File: src/rtl/mult_pkg.sv
// Shared types and constants for the 3x3-bit repeated-addition multiplier
// (controller, datapath and top level all import this package).
package mult_pkg;

  localparam int unsigned OP_WIDTH = 3;
  localparam int unsigned ALU_W    = 2;

  typedef enum logic [2:0] {
    IDLE,
    LOAD,
    CLEAR,
    ADD,
    COUNT,
    STORE,
    DONE
  } state_t;

  localparam logic [ALU_W-1:0] ALU_ADD = 2'b00;
  localparam logic [ALU_W-1:0] ALU_INC = 2'b01;
  localparam logic [ALU_W-1:0] ALU_CLR = 2'b10;

  localparam logic MUX1_R1 = 1'b0;
  localparam logic MUX1_A  = 1'b1;
  localparam logic MUX2_A  = 1'b0;
  localparam logic MUX2_R2 = 1'b1;

  // Strobe bundle driven towards the datapath and the system handshake.
  typedef struct packed {
    logic             mux_in1;
    logic             mux_in2;
    logic [ALU_W-1:0] alu_cont;
    logic             load_a;
    logic             load_b;
    logic             load_r1;
    logic             load_r2;
    logic             load_f;
    logic             busy;
    logic             done;
  } ctrl_t;

  // Moore output decode; anything not listed for a state stays at zero.
  function automatic ctrl_t decode_state(input state_t s);
    ctrl_t c;
    c      = '0;
    c.busy = (s != IDLE);
    case (s)
      LOAD: begin
        c.load_a = 1'b1;
        c.load_b = 1'b1;
      end
      CLEAR: begin
        c.alu_cont = ALU_CLR;
        c.load_r1  = 1'b1;
        c.load_r2  = 1'b1;
      end
      ADD: begin
        c.mux_in1  = MUX1_R1;
        c.mux_in2  = MUX2_A;
        c.alu_cont = ALU_ADD;
        c.load_r1  = 1'b1;
      end
      COUNT: begin
        c.mux_in2  = MUX2_R2;
        c.alu_cont = ALU_INC;
        c.load_r2  = 1'b1;
      end
      STORE:   c.load_f = 1'b1;
      DONE:    c.done   = 1'b1;
      default: c = '0;
    endcase
    return c;
  endfunction

endpackage

File: src/rtl/mult_ctrl_if.sv
// Controller-side bundle: system handshake, datapath compare input and
// datapath select/ALU/load strobes.
interface mult_ctrl_if;

  logic                               START;
  logic [mult_pkg::OP_WIDTH-1:0]      B;
  logic                               R2_LT_B_1;
  logic                               MUX_IN1_CONT;
  logic                               MUX_IN2_CONT;
  logic [mult_pkg::ALU_W-1:0]         ALU_CONT;
  logic                               LOAD_A_REG;
  logic                               LOAD_B_REG;
  logic                               LOAD_R1_REG;
  logic                               LOAD_R2_REG;
  logic                               LOAD_F_REG;
  logic                               BUSY;
  logic                               DONE;
  logic                               ERR;

  modport master (
    output START, B, R2_LT_B_1,
    input  MUX_IN1_CONT, MUX_IN2_CONT, ALU_CONT,
    input  LOAD_A_REG, LOAD_B_REG, LOAD_R1_REG, LOAD_R2_REG, LOAD_F_REG,
    input  BUSY, DONE, ERR
  );

  modport slave (
    input  START, B, R2_LT_B_1,
    output MUX_IN1_CONT, MUX_IN2_CONT, ALU_CONT,
    output LOAD_A_REG, LOAD_B_REG, LOAD_R1_REG, LOAD_R2_REG, LOAD_F_REG,
    output BUSY, DONE, ERR
  );

endinterface

File: src/rtl/mult_controller.sv
// Control FSM for the repeated-addition multiplier datapath: sequences
// load/clear/add/count/store and provides the START/BUSY/DONE/ERR handshake.
module mult_controller
  import mult_pkg::*;
#(
  parameter int unsigned OP_W     = OP_WIDTH,
  parameter int unsigned MAX_ITER = (1 << OP_W) - 1
) (
  input  logic        SYS_CLOCK,
  input  logic        SYS_RESET_N,
  mult_ctrl_if.slave  bus
);

  state_t          state_q;
  state_t          state_nxt;
  ctrl_t           ctrl_q;
  logic [OP_W-1:0] iter_cnt;
  logic            b_zero_q;
  logic            err_q;
  logic            err_set;

  // Next-state logic; the COUNT decision uses the pre-increment R2 compare.
  always_comb begin
    state_nxt = state_q;
    err_set   = 1'b0;
    case (state_q)
      IDLE:  if (bus.START) state_nxt = LOAD;
      LOAD:  state_nxt = CLEAR;
      CLEAR: state_nxt = b_zero_q ? STORE : ADD;
      ADD:   state_nxt = COUNT;
      COUNT: begin
        if (bus.R2_LT_B_1) begin
          if (iter_cnt < OP_W'(MAX_ITER)) begin
            state_nxt = ADD;
          end else begin
            state_nxt = STORE;
            err_set   = 1'b1;
          end
        end else begin
          state_nxt = STORE;
        end
      end
      STORE:   state_nxt = DONE;
      DONE:    state_nxt = IDLE;
      default: state_nxt = IDLE;
    endcase
  end

  // Outputs are registered from the next state so they line up with the state.
  always_ff @(posedge SYS_CLOCK or negedge SYS_RESET_N) begin
    if (!SYS_RESET_N) begin
      state_q  <= IDLE;
      ctrl_q   <= '0;
      iter_cnt <= '0;
      b_zero_q <= 1'b0;
      err_q    <= 1'b0;
    end else begin
      state_q <= state_nxt;
      ctrl_q  <= decode_state(state_nxt);
      if (state_q == LOAD) begin
        b_zero_q <= (bus.B == '0);
        err_q    <= 1'b0;
      end else if (err_set) begin
        err_q <= 1'b1;
      end
      if (state_q == CLEAR) begin
        iter_cnt <= '0;
      end else if (state_q == ADD) begin
        iter_cnt <= iter_cnt + OP_W'(1);
      end
    end
  end

  assign bus.MUX_IN1_CONT = ctrl_q.mux_in1;
  assign bus.MUX_IN2_CONT = ctrl_q.mux_in2;
  assign bus.ALU_CONT     = ctrl_q.alu_cont;
  assign bus.LOAD_A_REG   = ctrl_q.load_a;
  assign bus.LOAD_B_REG   = ctrl_q.load_b;
  assign bus.LOAD_R1_REG  = ctrl_q.load_r1;
  assign bus.LOAD_R2_REG  = ctrl_q.load_r2;
  assign bus.LOAD_F_REG   = ctrl_q.load_f;
  assign bus.BUSY         = ctrl_q.busy;
  assign bus.DONE         = ctrl_q.done;
  assign bus.ERR          = err_q;

endmodule

File: src/flat_wrapper.sv
// flat-port wrapper written by rule: the top's interface ports become plain ports
module mult_controller_flat import mult_pkg::*;
#(
  parameter int unsigned OP_W     = OP_WIDTH,
  parameter int unsigned MAX_ITER = (1 << OP_W) - 1
)
  (SYS_CLOCK, SYS_RESET_N, bus_START, bus_B, bus_R2_LT_B_1, bus_MUX_IN1_CONT, bus_MUX_IN2_CONT, bus_ALU_CONT, bus_LOAD_A_REG, bus_LOAD_B_REG, bus_LOAD_R1_REG, bus_LOAD_R2_REG, bus_LOAD_F_REG, bus_BUSY, bus_DONE, bus_ERR);
  mult_ctrl_if bus_i ();
  input  logic SYS_CLOCK;
  input  logic SYS_RESET_N;
  input wire logic [$bits(bus_i.START)-1:0] bus_START;
  input wire logic [$bits(bus_i.B)-1:0] bus_B;
  input wire logic [$bits(bus_i.R2_LT_B_1)-1:0] bus_R2_LT_B_1;
  output wire logic [$bits(bus_i.MUX_IN1_CONT)-1:0] bus_MUX_IN1_CONT;
  output wire logic [$bits(bus_i.MUX_IN2_CONT)-1:0] bus_MUX_IN2_CONT;
  output wire logic [$bits(bus_i.ALU_CONT)-1:0] bus_ALU_CONT;
  output wire logic [$bits(bus_i.LOAD_A_REG)-1:0] bus_LOAD_A_REG;
  output wire logic [$bits(bus_i.LOAD_B_REG)-1:0] bus_LOAD_B_REG;
  output wire logic [$bits(bus_i.LOAD_R1_REG)-1:0] bus_LOAD_R1_REG;
  output wire logic [$bits(bus_i.LOAD_R2_REG)-1:0] bus_LOAD_R2_REG;
  output wire logic [$bits(bus_i.LOAD_F_REG)-1:0] bus_LOAD_F_REG;
  output wire logic [$bits(bus_i.BUSY)-1:0] bus_BUSY;
  output wire logic [$bits(bus_i.DONE)-1:0] bus_DONE;
  output wire logic [$bits(bus_i.ERR)-1:0] bus_ERR;
  assign bus_i.START = bus_START;
  assign bus_i.B = bus_B;
  assign bus_i.R2_LT_B_1 = bus_R2_LT_B_1;
  assign bus_MUX_IN1_CONT = bus_i.MUX_IN1_CONT;
  assign bus_MUX_IN2_CONT = bus_i.MUX_IN2_CONT;
  assign bus_ALU_CONT = bus_i.ALU_CONT;
  assign bus_LOAD_A_REG = bus_i.LOAD_A_REG;
  assign bus_LOAD_B_REG = bus_i.LOAD_B_REG;
  assign bus_LOAD_R1_REG = bus_i.LOAD_R1_REG;
  assign bus_LOAD_R2_REG = bus_i.LOAD_R2_REG;
  assign bus_LOAD_F_REG = bus_i.LOAD_F_REG;
  assign bus_BUSY = bus_i.BUSY;
  assign bus_DONE = bus_i.DONE;
  assign bus_ERR = bus_i.ERR;
  mult_controller #(.OP_W(OP_W), .MAX_ITER(MAX_ITER)) u_core (.SYS_CLOCK(SYS_CLOCK), .SYS_RESET_N(SYS_RESET_N), .bus(bus_i));
endmodule
File: config.mk
export PLATFORM = ihp-sg13g2
export DESIGN_NAME = mult_controller_flat
export DESIGN_NICKNAME = d
export VERILOG_FILES = /design/src/rtl/mult_pkg.sv /design/src/rtl/mult_ctrl_if.sv /design/src/rtl/mult_controller.sv /design/src/flat_wrapper.sv
export SDC_FILE = /design/constraint.sdc
export NUM_CORES = 1
export LEC_CHECK = 0
export ABC_CLOCK_PERIOD_IN_PS = 1100
export CAP_MARGIN = 0
export CELL_PAD_IN_SITES_DETAIL_PLACEMENT = 0
export CELL_PAD_IN_SITES_GLOBAL_PLACEMENT = 1
export CORE_AREA = 20 20 83 86
export CTS_BUF_LIST = sg13g2_buf_8
export DETAILED_ROUTE_END_ITERATION = 12
export DIE_AREA = 0 0 103 106
export DONT_BUFFER_PORTS = 1
export PLACE_DENSITY = 0.58
export SLEW_MARGIN = 20
export SYNTH_ARGS = -nofsm -noshare
export SYNTH_HDL_FRONTEND = slang
export SYNTH_SLANG_ARGS = --single-unit
File: constraint.sdc
create_clock -name SYS_CLOCK -period 1.1 [get_ports SYS_CLOCK]
set_input_delay 0.165 -clock SYS_CLOCK [delete_from_list [all_inputs] [get_ports SYS_CLOCK]]
set_output_delay 0.165 -clock SYS_CLOCK [all_outputs]
set_load 0.01 [all_outputs]
== Word-level counts from Yosys, hierarchy flattened ==
Index checks and enable logic that the tools add are counted.

* Output and inout bits: 12
* Bits in read-only memories: 0
* Bits in registers: 18
* Bits in latches: 0
* Memories kept: 0
* Bits in writable memories: 0
* Logic and storage cells: 54

* $lt $le $gt $ge: 1
* Add/sub/neg operators: 1
* $mul: 0
* Equal/unequal tests: 11
* Div/mod/pow operators: 0
* Reduce and logical (&&, ||, !) cells: 8
* Bitwise gates (word level): 0
* Mux-type cells: 20
* Shifts and indexed selects: 0

{| class="wikitable"
|+ Operators with widths
! cell !! count
|-
| 3-bit two-way mux || 6
|-
| 3-bit one-hot mux with 6 select lines || 1
|-
| 3-bit equality test (second input constant) || 5
|-
| 3-bit by 2-bit equality test with 1-bit output (second input constant) || 4
|-
| 1-bit two-way mux || 11
|-
| 3-bit by 1-bit equality test with 1-bit output (second input constant) || 2
|-
| 3-bit zero test || 2
|-
| 6-bit OR reduction || 1
|-
| 2-bit one-hot mux with 2 select lines || 1
|-
| 2-bit nonzero test || 2
|-
| 2-bit OR reduction || 2
|-
| 3-bit by 1-bit adder with 3-bit output (second input constant) || 1
|-
| 3-bit less-than comparator (second input constant) || 1
|-
| 3-bit nonzero test || 1
|-
| 2-bit two-way mux || 1
|}

== Logic depth before layout (Yosys ltp) ==
Gate-level depths: netlist of run 1.

* Word-level depth: 7
* Depth in mapped cells: 4
* Depth with buffers taken out: 3

== Worst setup path after synthesis of run 1 ==
Ideal clock, no wire load.

* Kind: flip-flop to flip-flop
* Start point: register u_core.state_q[1]
* End point: register u_core.iter_cnt[1]
* Stages on the path, launching flop included: 4
* Arrival time: 0.562 ns
* Buffers on the path: 0
* Period minus slack after synthesis: 0.690 ns
* Library setup time: 0.128 ns
* Slack: 0.410 ns
* Path through: dfrbpq_1 > nor2b_1 > nand3_1 > o21ai_1

* Word-level cells in the longest chain between the ends: 2
* Elaborated cells between the ends (all ways): 4
* Classes of those cells: eq/ne (2); mux (1); reduce/logical (1)

{| class="wikitable"
|+ RTL lines
! what !! RTL line !! text
|-
| start, declared || mult_controller.sv:14 || <nowiki>state_t state_q;</nowiki>
|-
| start signal, assigned || mult_controller.sv:58 || <nowiki>state_q <= state_nxt;</nowiki>
|-
| 3-bit by 2-bit equality test with 1-bit output, on equally long branches || mult_controller.sv:66, mult_controller.sv:68 ||
|-
| 3-bit two-way mux / 2-bit nonzero test (equally long branches) || - ||
|-
| end signal, assigned || mult_controller.sv:69 || <nowiki>iter_cnt <= iter_cnt + OP_W'(1);</nowiki>
|-
| end, declared || mult_controller.sv:17 || <nowiki>logic [OP_W-1:0] iter_cnt;</nowiki>
|}

Parallel ways exist; a longest one is shown, timed or not.
A chain may end at the register's enable or synchronous reset.

== Worst setup path in the final report of run 1 ==
* Start point: register u_core.state_q[0]
* End point: register u_core.err_q, in the netlist u_core.bus.ERR

* Word-level cells in the longest chain between the ends: 3
* Elaborated cells between the ends (all ways): 5
* Classes of those cells: eq/ne (2); mux (2); reduce/logical (1)

{| class="wikitable"
|+ RTL lines
! what !! RTL line !! text
|-
| 3-bit equality test || mult_controller.sv:26 || <nowiki>case (state_q)</nowiki>
|-
| 1-bit two-way mux || mult_controller.sv:26 ||
|-
| 2-bit nonzero test (no source line) || - ||
|-
| end signal, assigned || mult_controller.sv:56 || <nowiki>err_q <= 1'b0;</nowiki>
|-
| end signal, assigned || mult_controller.sv:62 || <nowiki>err_q <= 1'b0;</nowiki>
|-
| end signal, assigned || mult_controller.sv:64 || <nowiki>err_q <= 1'b1;</nowiki>
|-
| end, declared || mult_controller.sv:19 || <nowiki>logic err_q;</nowiki>
|}

Parallel ways exist; a longest one is shown, timed or not.

==> impl_metrics.tcl, run 1 <==
set metrics [dict create \
    grt_usage 0.0301 \
    cp.required_ns 1.10 \
    worstSetupPathType "flop to flop" \
    clockBufferDepth 2 \
    wl_per_cell_um 28.0 \
    antenna_found_initial 0 \
    cts_resized 0 \
    initial_core_util 0.345 \
    die_w_um 103 \
    cts_buffers 5 \
    fin_nets 81 \
    reg2reg_slack_ns 0.29 \
    diodes 0 \
    max_cap_viol_count 0 \
    status "complete, no violations" \
    post-dp-hpwl_mm 1.50 \
    hold_viol_final 0 \
    cts-htree-levels 2 \
    worst_pin_slew_ns 0.218 \
    r2r_end "u_core.bus.ERR" \
    dr_wl_metal4_um 18 \
    std_cell_rows 16 \
    clockRootBuffer "buf_8" \
    min_path_cells 1 \
    wl_mm 2.02 \
    hold_path_end "u_core.bus.LOAD_A_REG" \
    hp-class "input port to flop" \
    rr_startpoint "u_core.state_q[0]" \
    hold_path.startpoint "bus_START" \
    peakVddDrop_uv 4900 \
    syn_to_final_growth_pct 6.28 \
    critPathLaunchType "flop" \
    maxSlewHeadroom 0.913 \
    final_common_cell "dfrbpq_1" \
    die_h_um 106 \
    power_mw 2.11 \
    core_region_area_um2 3770 \
    n_tap_cell 0 \
    fmax_mhz 1240 \
    place.gp.congestion 0.503 \
    grt_remaining_overflow 0 \
    syn-mean-instance-area_um2 18.6 \
    p_per_area_nw_per_um2 1530 \
    syn_nets 77 \
    cts_setup_buffers 0 \
    clk_latency_ns 0.14 \
    num_vias 486 \
    yosysUniqueCellTypes 25 \
    fillCellCount 244 \
    finClkSkew_ns 0.00102 \
    pre_cts_slack_ns 0.290 \
    synth_area_um2 1300 \
    ys_warn_count 1 \
    ys_seq_elements 16 \
    period_minus_slack_ns 0.808 \
    arrival_ns 0.81 \
    cts_tree "built" \
    rsz0062_at_grt "no" \
    ff2ff_path_depth 4 \
    cp-end-kind "flop" \
    first_iter_violations 46 \
    finalWorstSetupSlack_ns 0.292 \
    port_buffers 0 \
    timing.final.crit_share 0.734 \
    cts_hold_buffers 0 \
    drtPass1Iterations 4 \
    crit_fanout 7 \
    setup_tns_ns 0 \
    holdWs_ns 0.124 \
    grt_pass1_wl_mm 3.28 \
    grt_pass1_vias 510 \
    timing.final.max_slew_violations 0 \
    setup_viol 0 \
    synth_cells 70 \
    clk_pin_slew_ns 0.02 \
    antenna_left 0 \
    dr_wl_metal3_mm 1.08 \
    io_pins 19 \
    yosysSeqAreaShare 0.603 \
    via_per_inst 6.75 \
    wl_metal2_um 919 \
    drv_fanout 0 \
    leakage_nw 155 \
    grt_max_degree 17 \
    clock-sinks 16 \
    fp.dieArea_um2 10900 \
    final_cell_mix "dfrbpq_1 (16), nor2_1 (6), nand3_1 (6)" \
    drive_gt1_frac 0.125 \
    drcViolationCount 0 \
]
## sequential cells by signal, summed over array words and instances (netlist names)
name and cells:
u_core.bus.MUX_IN2_CONT 1, u_core.state_q 3, u_core.bus.LOAD_R2_REG 1, u_core.bus.LOAD_A_REG 1, u_core.bus.LOAD_R1_REG 1, u_core.iter_cnt 3, u_core.b_zero_q 1, u_core.bus.DONE 1
u_core.bus.LOAD_F_REG 1, u_core.bus.ERR 1, u_core.bus.ALU_CONT 1, u_core.bus.BUSY 1
## synthesized netlist by cell type
master,n,area share
nand2b_1,1,0.0070
a22oi_1,2,0.017
o21ai_1,5,0.035
nand2_2,1,0.0084
a221oi_1,1,0.011
and3_1,2,0.020
buf_4,2,0.022
nand4_1,1,0.0084
nor2b_2,1,0.0098
nor3_1,3,0.021
buf_1,3,0.017
nor4_1,1,0.0084
nor2_1,6,0.033
nand2_1,3,0.017
tielo,1,0.0056
mux2_1,2,0.028
a21oi_1,1,0.0070
nand3_1,6,0.042
nor2b_1,3,0.021
and2_1,2,0.014
or3_1,1,0.0098
nand2b_2,1,0.011
inv_1,4,0.017
dfrbpq_1,16,0.60
or2_2,1,0.0084
## per-layer routing
metal | up-vias | GRT usage | part of all wire
Metal1 | 254 | - | -
Metal2 | 226 | 0.0703 | 0.46
Metal3 | 6 | 0.0523 | 0.54
Metal4 | 0 | 0 | 0.0089
Metal5 | - | 0 | 0
## critical path, cell delays in order, from the launching register on
cell	delay (ns)
dfrbpq_1	0.22
inv_1	0.14
buf_1	0.15
nand3_1	0.09
o21ai_1	0.08
## stage by stage
step | cells | util | instance area, um^2
final | 72 | 0.366 | 1380
after global placement | 67 | 0.335 | 1260
after CTS | 72 | 0.366 | 1380
after floorplan | 70 | - | 1300
after global routing | 72 | 0.366 | 1380
after detailed placement | 67 | 0.335 | 1260
## kinds of logic after synthesis
kind of cell / Yosys count / synth area share
muxes: 2 / 0.0279
other: 1 / 0.00558
AOI/OAI and AO/OA: 9 / 0.0697
and+or+nand+nor: 33 / 0.239
DFF: 16 / 0.603
buffers and inverters: 9 / 0.0558
## report_power, final
group          total [mW]  switching, mW  internal, mW
Combinational       0.386          0.202         0.183
Clock               0.485          0.152         0.333
Sequential           1.24          0.140          1.10
Total                2.11          0.495          1.62
## how the worst max path moves through the flow
stage	startpoint	end	slack [ns]	depth (start not counted)
6_report	u_core.state_q[0]	u_core.bus.ERR	0.29	4
4_1_cts	u_core.state_q[0]	u_core.bus.ERR	0.28	4
3_5_place_dp	u_core.state_q[0]	u_core.bus.ERR	0.29	4
3_3_place_gp	u_core.state_q[0]	u_core.bus.ERR	0.27	4
2_1_floorplan	u_core.state_q[1]	u_core.iter_cnt[1]	0.41	3
5_1_grt	u_core.state_q[0]	u_core.bus.ERR	0.20	4
## final cells by class
type | count | area (um^2) | share of cell area
clock buffer | 5 | 118 | 0.0853
inverter | 4 | 21.8 | 0.0157
multi-input combinational | 44 | 437 | 0.316
sequential | 16 | 784 | 0.567
tie | 1 | 7.26 | 0.00525
timing repair buffer | 2 | 14.5 | 0.0105
No activity file was read; power rests on OpenSTA's default activity.
==> run 2, diff against run 1 <==
Settings changed: ABC_AREA from default to 1, ABC_CLOCK_PERIOD_IN_PS 1100 to 800, PLACE_DENSITY 0.58 to 0.57.
Clock period 1.1 ns to 0.8 ns, I/O delays scaled along.
==> impl_metrics.tcl, run 2 <==
set metrics [dict create \
    status "complete, no violations" \
    synth_area_um2 1260 \
    maxSlewHeadroom 0.940 \
    initial_core_util 0.335 \
    ys_warn_count 1 \
    ys_seq_elements 16 \
    setup_viol 0 \
    startpoint "u_core.state_q[2]" \
    clockRootBuffer "buf_8" \
    max_stage_delay_ns 0.20 \
    setup_tns_ns 0 \
    grt_max_degree 17 \
    drive_gt1_frac 0.244 \
    worstPathCellList "inv_4 -> nor3_2 -> buf_1 -> nand2_1 -> nand2_1 -> nor2b_1" \
    synth_area_leaders "dfrbpq_1 (62%), nor2_1 (6.3%), nor3_2 (3.9%)" \
    r2r_end "u_core.bus.LOAD_F_REG" \
    synth_top_area_frac 0.621 \
    yosysSeqAreaShare 0.621 \
    wl_mm 1.85 \
    dpl.cell_count 74 \
    synth_cells 70 \
    yosysUniqueCellTypes 17 \
    ff2ff_path_depth 6 \
    via_per_inst 5.35 \
    num_vias 439 \
    n_tap_cell 0 \
    cts_hold_buffers 0 \
    synth_top_cell_by_area "dfrbpq_1" \
    grt_usage 0.0278 \
    slowest_stage "dfrbpq_2" \
    yosys-top-cells-count "dfrbpq_1 (16), nor2_1 (11), inv_1 (7)" \
    std_cell_rows 16 \
    period_minus_slack_ns 0.794 \
    first_iter_violations 12 \
    drv_fanout 0 \
    die_h_um 106 \
    final_common_cell "dfrbpq_1" \
    timing.final.crit_share 0.993 \
    clk_latency_ns 0.14 \
    syn_to_final_growth_pct 14.8 \
    arrival_ns 0.81 \
    final_core_util 0.384 \
    antenna_left 0 \
    wl_per_cell_um 22.6 \
    drtPass1Iterations 4 \
    leakage_nw 152 \
    worst_pin_slew_ns 0.151 \
    place.gp.congestion 0.513 \
    p_per_area_nw_per_um2 2070 \
    fin_cells 82 \
    port_buffers 0 \
    grt_pass1_wl_mm 2.99 \
    drcViolationCount 0 \
    syn_nets 77 \
    hp-class "input port to asynchronous set/reset pin" \
    worstSetupPathType "flop to flop" \
    synthFlopType "dfrbpq_1" \
    hold_viol_final 0 \
    diodes 0 \
    cp-end-kind "flop" \
    cpMostUsedCell "nand2_1" \
    clock-sinks 16 \
    finClkSkew_ns 0.00107 \
    crit_fanout 4 \
    io_pins 19 \
    antenna_found_initial 0 \
    timing.final.max_slew_violations 0 \
    fmax_mhz 1260 \
    rr_startpoint "u_core.state_q[2]" \
    max_cap_viol_count 0 \
    post-dp-hpwl_mm 1.41 \
    fin_nets 91 \
    cts_buffers 5 \
    clockBufferDepth 2 \
    synth.most_common_cell "dfrbpq_1" \
    reg2reg_slack_ns 0.006 \
    clk_pin_slew_ns 0.02 \
    cts-htree-levels 2 \
    core_region_area_um2 3770 \
    rsz0062_at_grt "yes" \
    peakVddDrop_uv 11000 \
    grt_pass1_vias 478 \
    critPathLaunchType "flop" \
    fp.dieArea_um2 10900 \
    cts_tree "built" \
    grt_remaining_overflow 0 \
    syn-mean-instance-area_um2 18.0 \
    top_regs "u_core.iter_cnt (3), u_core.state_q (3)" \
    die_w_um 103 \
    cp.required_ns 0.81 \
    final_cell_mix "dfrbpq_1 (13), nor2_1 (11), buf_1 (10)" \
]
==> run 2: final cells by class <==
| type | count | area, um^2 |
|---|---|---|
| inverters | 9 | 61.7 |
| repair buffers | 10 | 72.6 |
| clock buffers | 5 | 118 |
| flip-flops and latches | 16 | 789 |
| tie cells | 1 | 7.26 |
| multi-input cells | 41 | 401 |
| fillers | 238 | 2320 |
==> run 2: what timing repair did <==
item	CTS	global route
resized for setup	3	3
setup endpoints to repair	3	7
hold endpoints to repair	0	0
pin swaps	3	4
setup buffers	1	2
==> run 2: critical path, delay by kind of cell, from the launching register on <==
family        cells  cell delay (ns)
flops             1             0.20
buf+inv           2             0.14
simple gates      4             0.34
==> run 2: stage by stage <==
stage / hold WS [ns] / instance area [um^2] / setup slack (ns) / power [mW]
global route: 0.0826 / 1450 / -0.0669 / 3.18
floorplan: 0.217 / 1260 / 0.0590 / 2.13
finish: 0.0807 / 1450 / 0.00588 / 3.01
CTS: 0.0821 / 1420 / -0.000141 / 3.01
detailed placement: 0.225 / 1290 / -0.0281 / 2.31
global placement: 0.225 / 1290 / -0.0412 / 2.32
==> run 2: cells by family (layout without fill, tap and decap cells) <==
logic type | after synthesis | count (layout) | share of synthesized area
AND/OR/NAND/NOR | 38 | 38 | 0.280
flip-flops | 16 | 16 | 0.621
buffers and inverters | 12 | 24 | 0.0647
AO/OA/AOI/OAI | 2 | 2 | 0.0144
other | 1 | 1 | 0.00575
multiplexers | 1 | 1 | 0.0144
==> run 2: worst max path at each step <==
| stage | end | slack [ns] | cells after the start |
|---|---|---|---|
| after detailed placement | u_core.bus.BUSY | -0.03 | 5 |
| final | u_core.bus.LOAD_F_REG | 0.006 | 6 |
| after floorplan | u_core.bus.BUSY | 0.06 | 6 |
| after global routing | u_core.bus.BUSY | -0.07 | 6 |
| after global placement | u_core.bus.BUSY | -0.04 | 5 |
| after CTS | u_core.bus.BUSY | -0.0001 | 6 |
==> run 2: report_power, final <==
group	switching (mW)	internal, mW
Combinational	0.329	0.291
Clock	0.205	0.458
Sequential	0.178	1.55
==> run 2: per-layer routing <==
metal   wire length [um]  track usage
Metal5                 0            0
Metal4                 2            0
Metal3               806       0.0441
Metal2              1040       0.0713
==> run 3, diff against run 2 <==
Settings changed: ABC_AREA 1 to 0, PLACE_DENSITY 0.57 to 0.58.
==> impl_metrics.tcl, run 3 (synthesis gave the netlist of run 1 again) <==
set metrics [dict create \
    leakage_nw 155 \
    timing.final.crit_share 0.947 \
    hold_viol_final 0 \
    final_cell_mix "dfrbpq_1 (16), nor2_1 (6), nand3_1 (6)" \
    seq_area_um2 784 \
    max_cap_viol_count 0 \
    grt_usage 0.0308 \
    fp.dieArea_um2 10900 \
    timing.final.max_slew_violations 0 \
    clk_latency_ns 0.14 \
    drive_gt1_frac 0.145 \
    fin_nets 85 \
    seqPwrFrac 0.574 \
    use_metal4 0 \
    arrival_ns 0.76 \
    num_vias 478 \
    timing.critical_path.buf_inv 1 \
    clk_pin_slew_ns 0.02 \
    first_iter_violations 23 \
    final_common_cell "dfrbpq_1" \
    top_usage_layer "Metal2" \
    cp-end-kind "flop" \
    status "complete, no violations" \
    dr_wl_metal4_um 0 \
    holdWs_ns 0.0754 \
    wl_per_cell_um 27.3 \
    slowest_stage "dfrbpq_1" \
    diodes 0 \
    clockBufferDepth 2 \
    grtUsagemetal2 0.0680 \
    port_buffers 0 \
    dpl-instance-area_um2 1290 \
    die_h_um 106 \
    power_mw 2.95 \
    worstSetupPathType "flop to flop" \
    p_clk_frac 0.227 \
    grt_remaining_overflow 0 \
    grt_max_degree 17 \
    post-dp-hpwl_mm 1.50 \
    cp.depth 3 \
    finClkSkew_ns 0.00196 \
    fmax_mhz 1320 \
    p_per_area_nw_per_um2 2080 \
    dr_wl_metal3_mm 1.10 \
    drtPass1Iterations 4 \
    multi_input_area_um2 441 \
    ff2ff_path_depth 3 \
    final_core_util 0.375 \
    critPathLaunchType "flop" \
    clock-sinks 16 \
    cts_buffers 5 \
    cp_top_family "flip-flops" \
    grt_pass1_wl_mm 3.30 \
    fin_area_um2 1420 \
    rsz0062_at_grt "yes" \
    dpl.cell_count 70 \
    std_cell_rows 16 \
    top_regs "u_core.iter_cnt (3), u_core.state_q (3)" \
    period_minus_slack_ns 0.757 \
    peakVddDrop_uv 22300 \
    syn_to_final_growth_pct 8.93 \
    cp.required_ns 0.80 \
    maxSlewHeadroom 0.936 \
    crit_fanout 6 \
    fin_cells 76 \
    rr_startpoint "u_core.state_q[2]" \
    via_per_inst 6.29 \
    metal3_usage 0.0566 \
    max_stage_delay_ns 0.22 \
    die_w_um 103 \
    cts_tree "built" \
    startpoint "u_core.state_q[2]" \
    drv_fanout 0 \
    initial_core_util 0.345 \
    place.gp.congestion 0.503 \
    antenna_found_initial 0 \
    intPower_mw 2.26 \
    p_switching_mw 0.697 \
    worstPathCellList "nor2b_2 -> inv_1 -> a221oi_1" \
    drcViolationCount 0 \
    setup_tns_ns 0 \
    hp-class "input port to asynchronous set/reset pin" \
    finalWorstSetupSlack_ns 0.0427 \
    combPwrFrac 0.199 \
    antenna_left 0 \
    core_region_area_um2 3770 \
    fillCellCount 233 \
    wl_metal2_um 980 \
    pre_cts_slack_ns 0.0347 \
    cts-htree-levels 2 \
    switching_share 0.236 \
    grt_pass1_vias 526 \
    setup_viol 0 \
    wl_mm 2.08 \
    n_tap_cell 0 \
    worst_pin_slew_ns 0.160 \
    clockRootBuffer "buf_8" \
    io_pins 19 \
]
==> run 3: cell types whose count changed in the layout (fill, tap and decap cells not counted), moves of 3 or more <==
cell,delta
nand2_2,-3
nand3b_1,-3
nor3_2,-4
nor2_1,-5
o21ai_1,+5
buf_1,-5
dfrbpq_1,+3
dfrbpq_2,-3
==> run 3: path summary, 6_finish.rpt <==
kind | endpoint | slack, ns
max | u_core.state_q[2] | 0.04
min | u_core.iter_cnt[2] | 0.08
max reg2reg | u_core.state_q[2] | 0.04
min reg2reg | u_core.state_q[0] | 0.30
max in group asynchronous | u_core.bus.LOAD_A_REG | 0.70
min in group SYS_CLOCK | u_core.bus.LOAD_A_REG | 0.08
==> run 3: power by group through the flow <==
stage	Clock, mW	Combinational [mW]	Sequential [mW]
finish	0.671	0.588	1.69
global route	0.720	0.662	1.73
CTS	0.686	0.570	1.70
detailed placement	0	0.570	1.71
global placement	0	0.575	1.71
floorplan	0	0.508	1.65
==> run 3: cell type report <==
cell class / instances / area share
Sequential cell: 16 / 0.553
Inverter: 4 / 0.0154
Clock buffer: 5 / 0.0832
Timing Repair Buffer: 6 / 0.0320
Tie cell: 1 / 0.00512
Multi-Input combinational cell: 44 / 0.311
==> run 3: metal layers <==
layer | up-vias | share of wire
Metal1 | 262 | -
Metal2 | 216 | 0.47
Metal3 | 0 | 0.53
Metal4 | 0 | 0
Metal5 | - | 0
==> run 3: repair_timing <==
item / CTS / global route
endpoints found under the setup margin: 0 / 5
setup buffers: 0 / 1
resized for setup: 0 / 2
hold buffers: 0 / 0
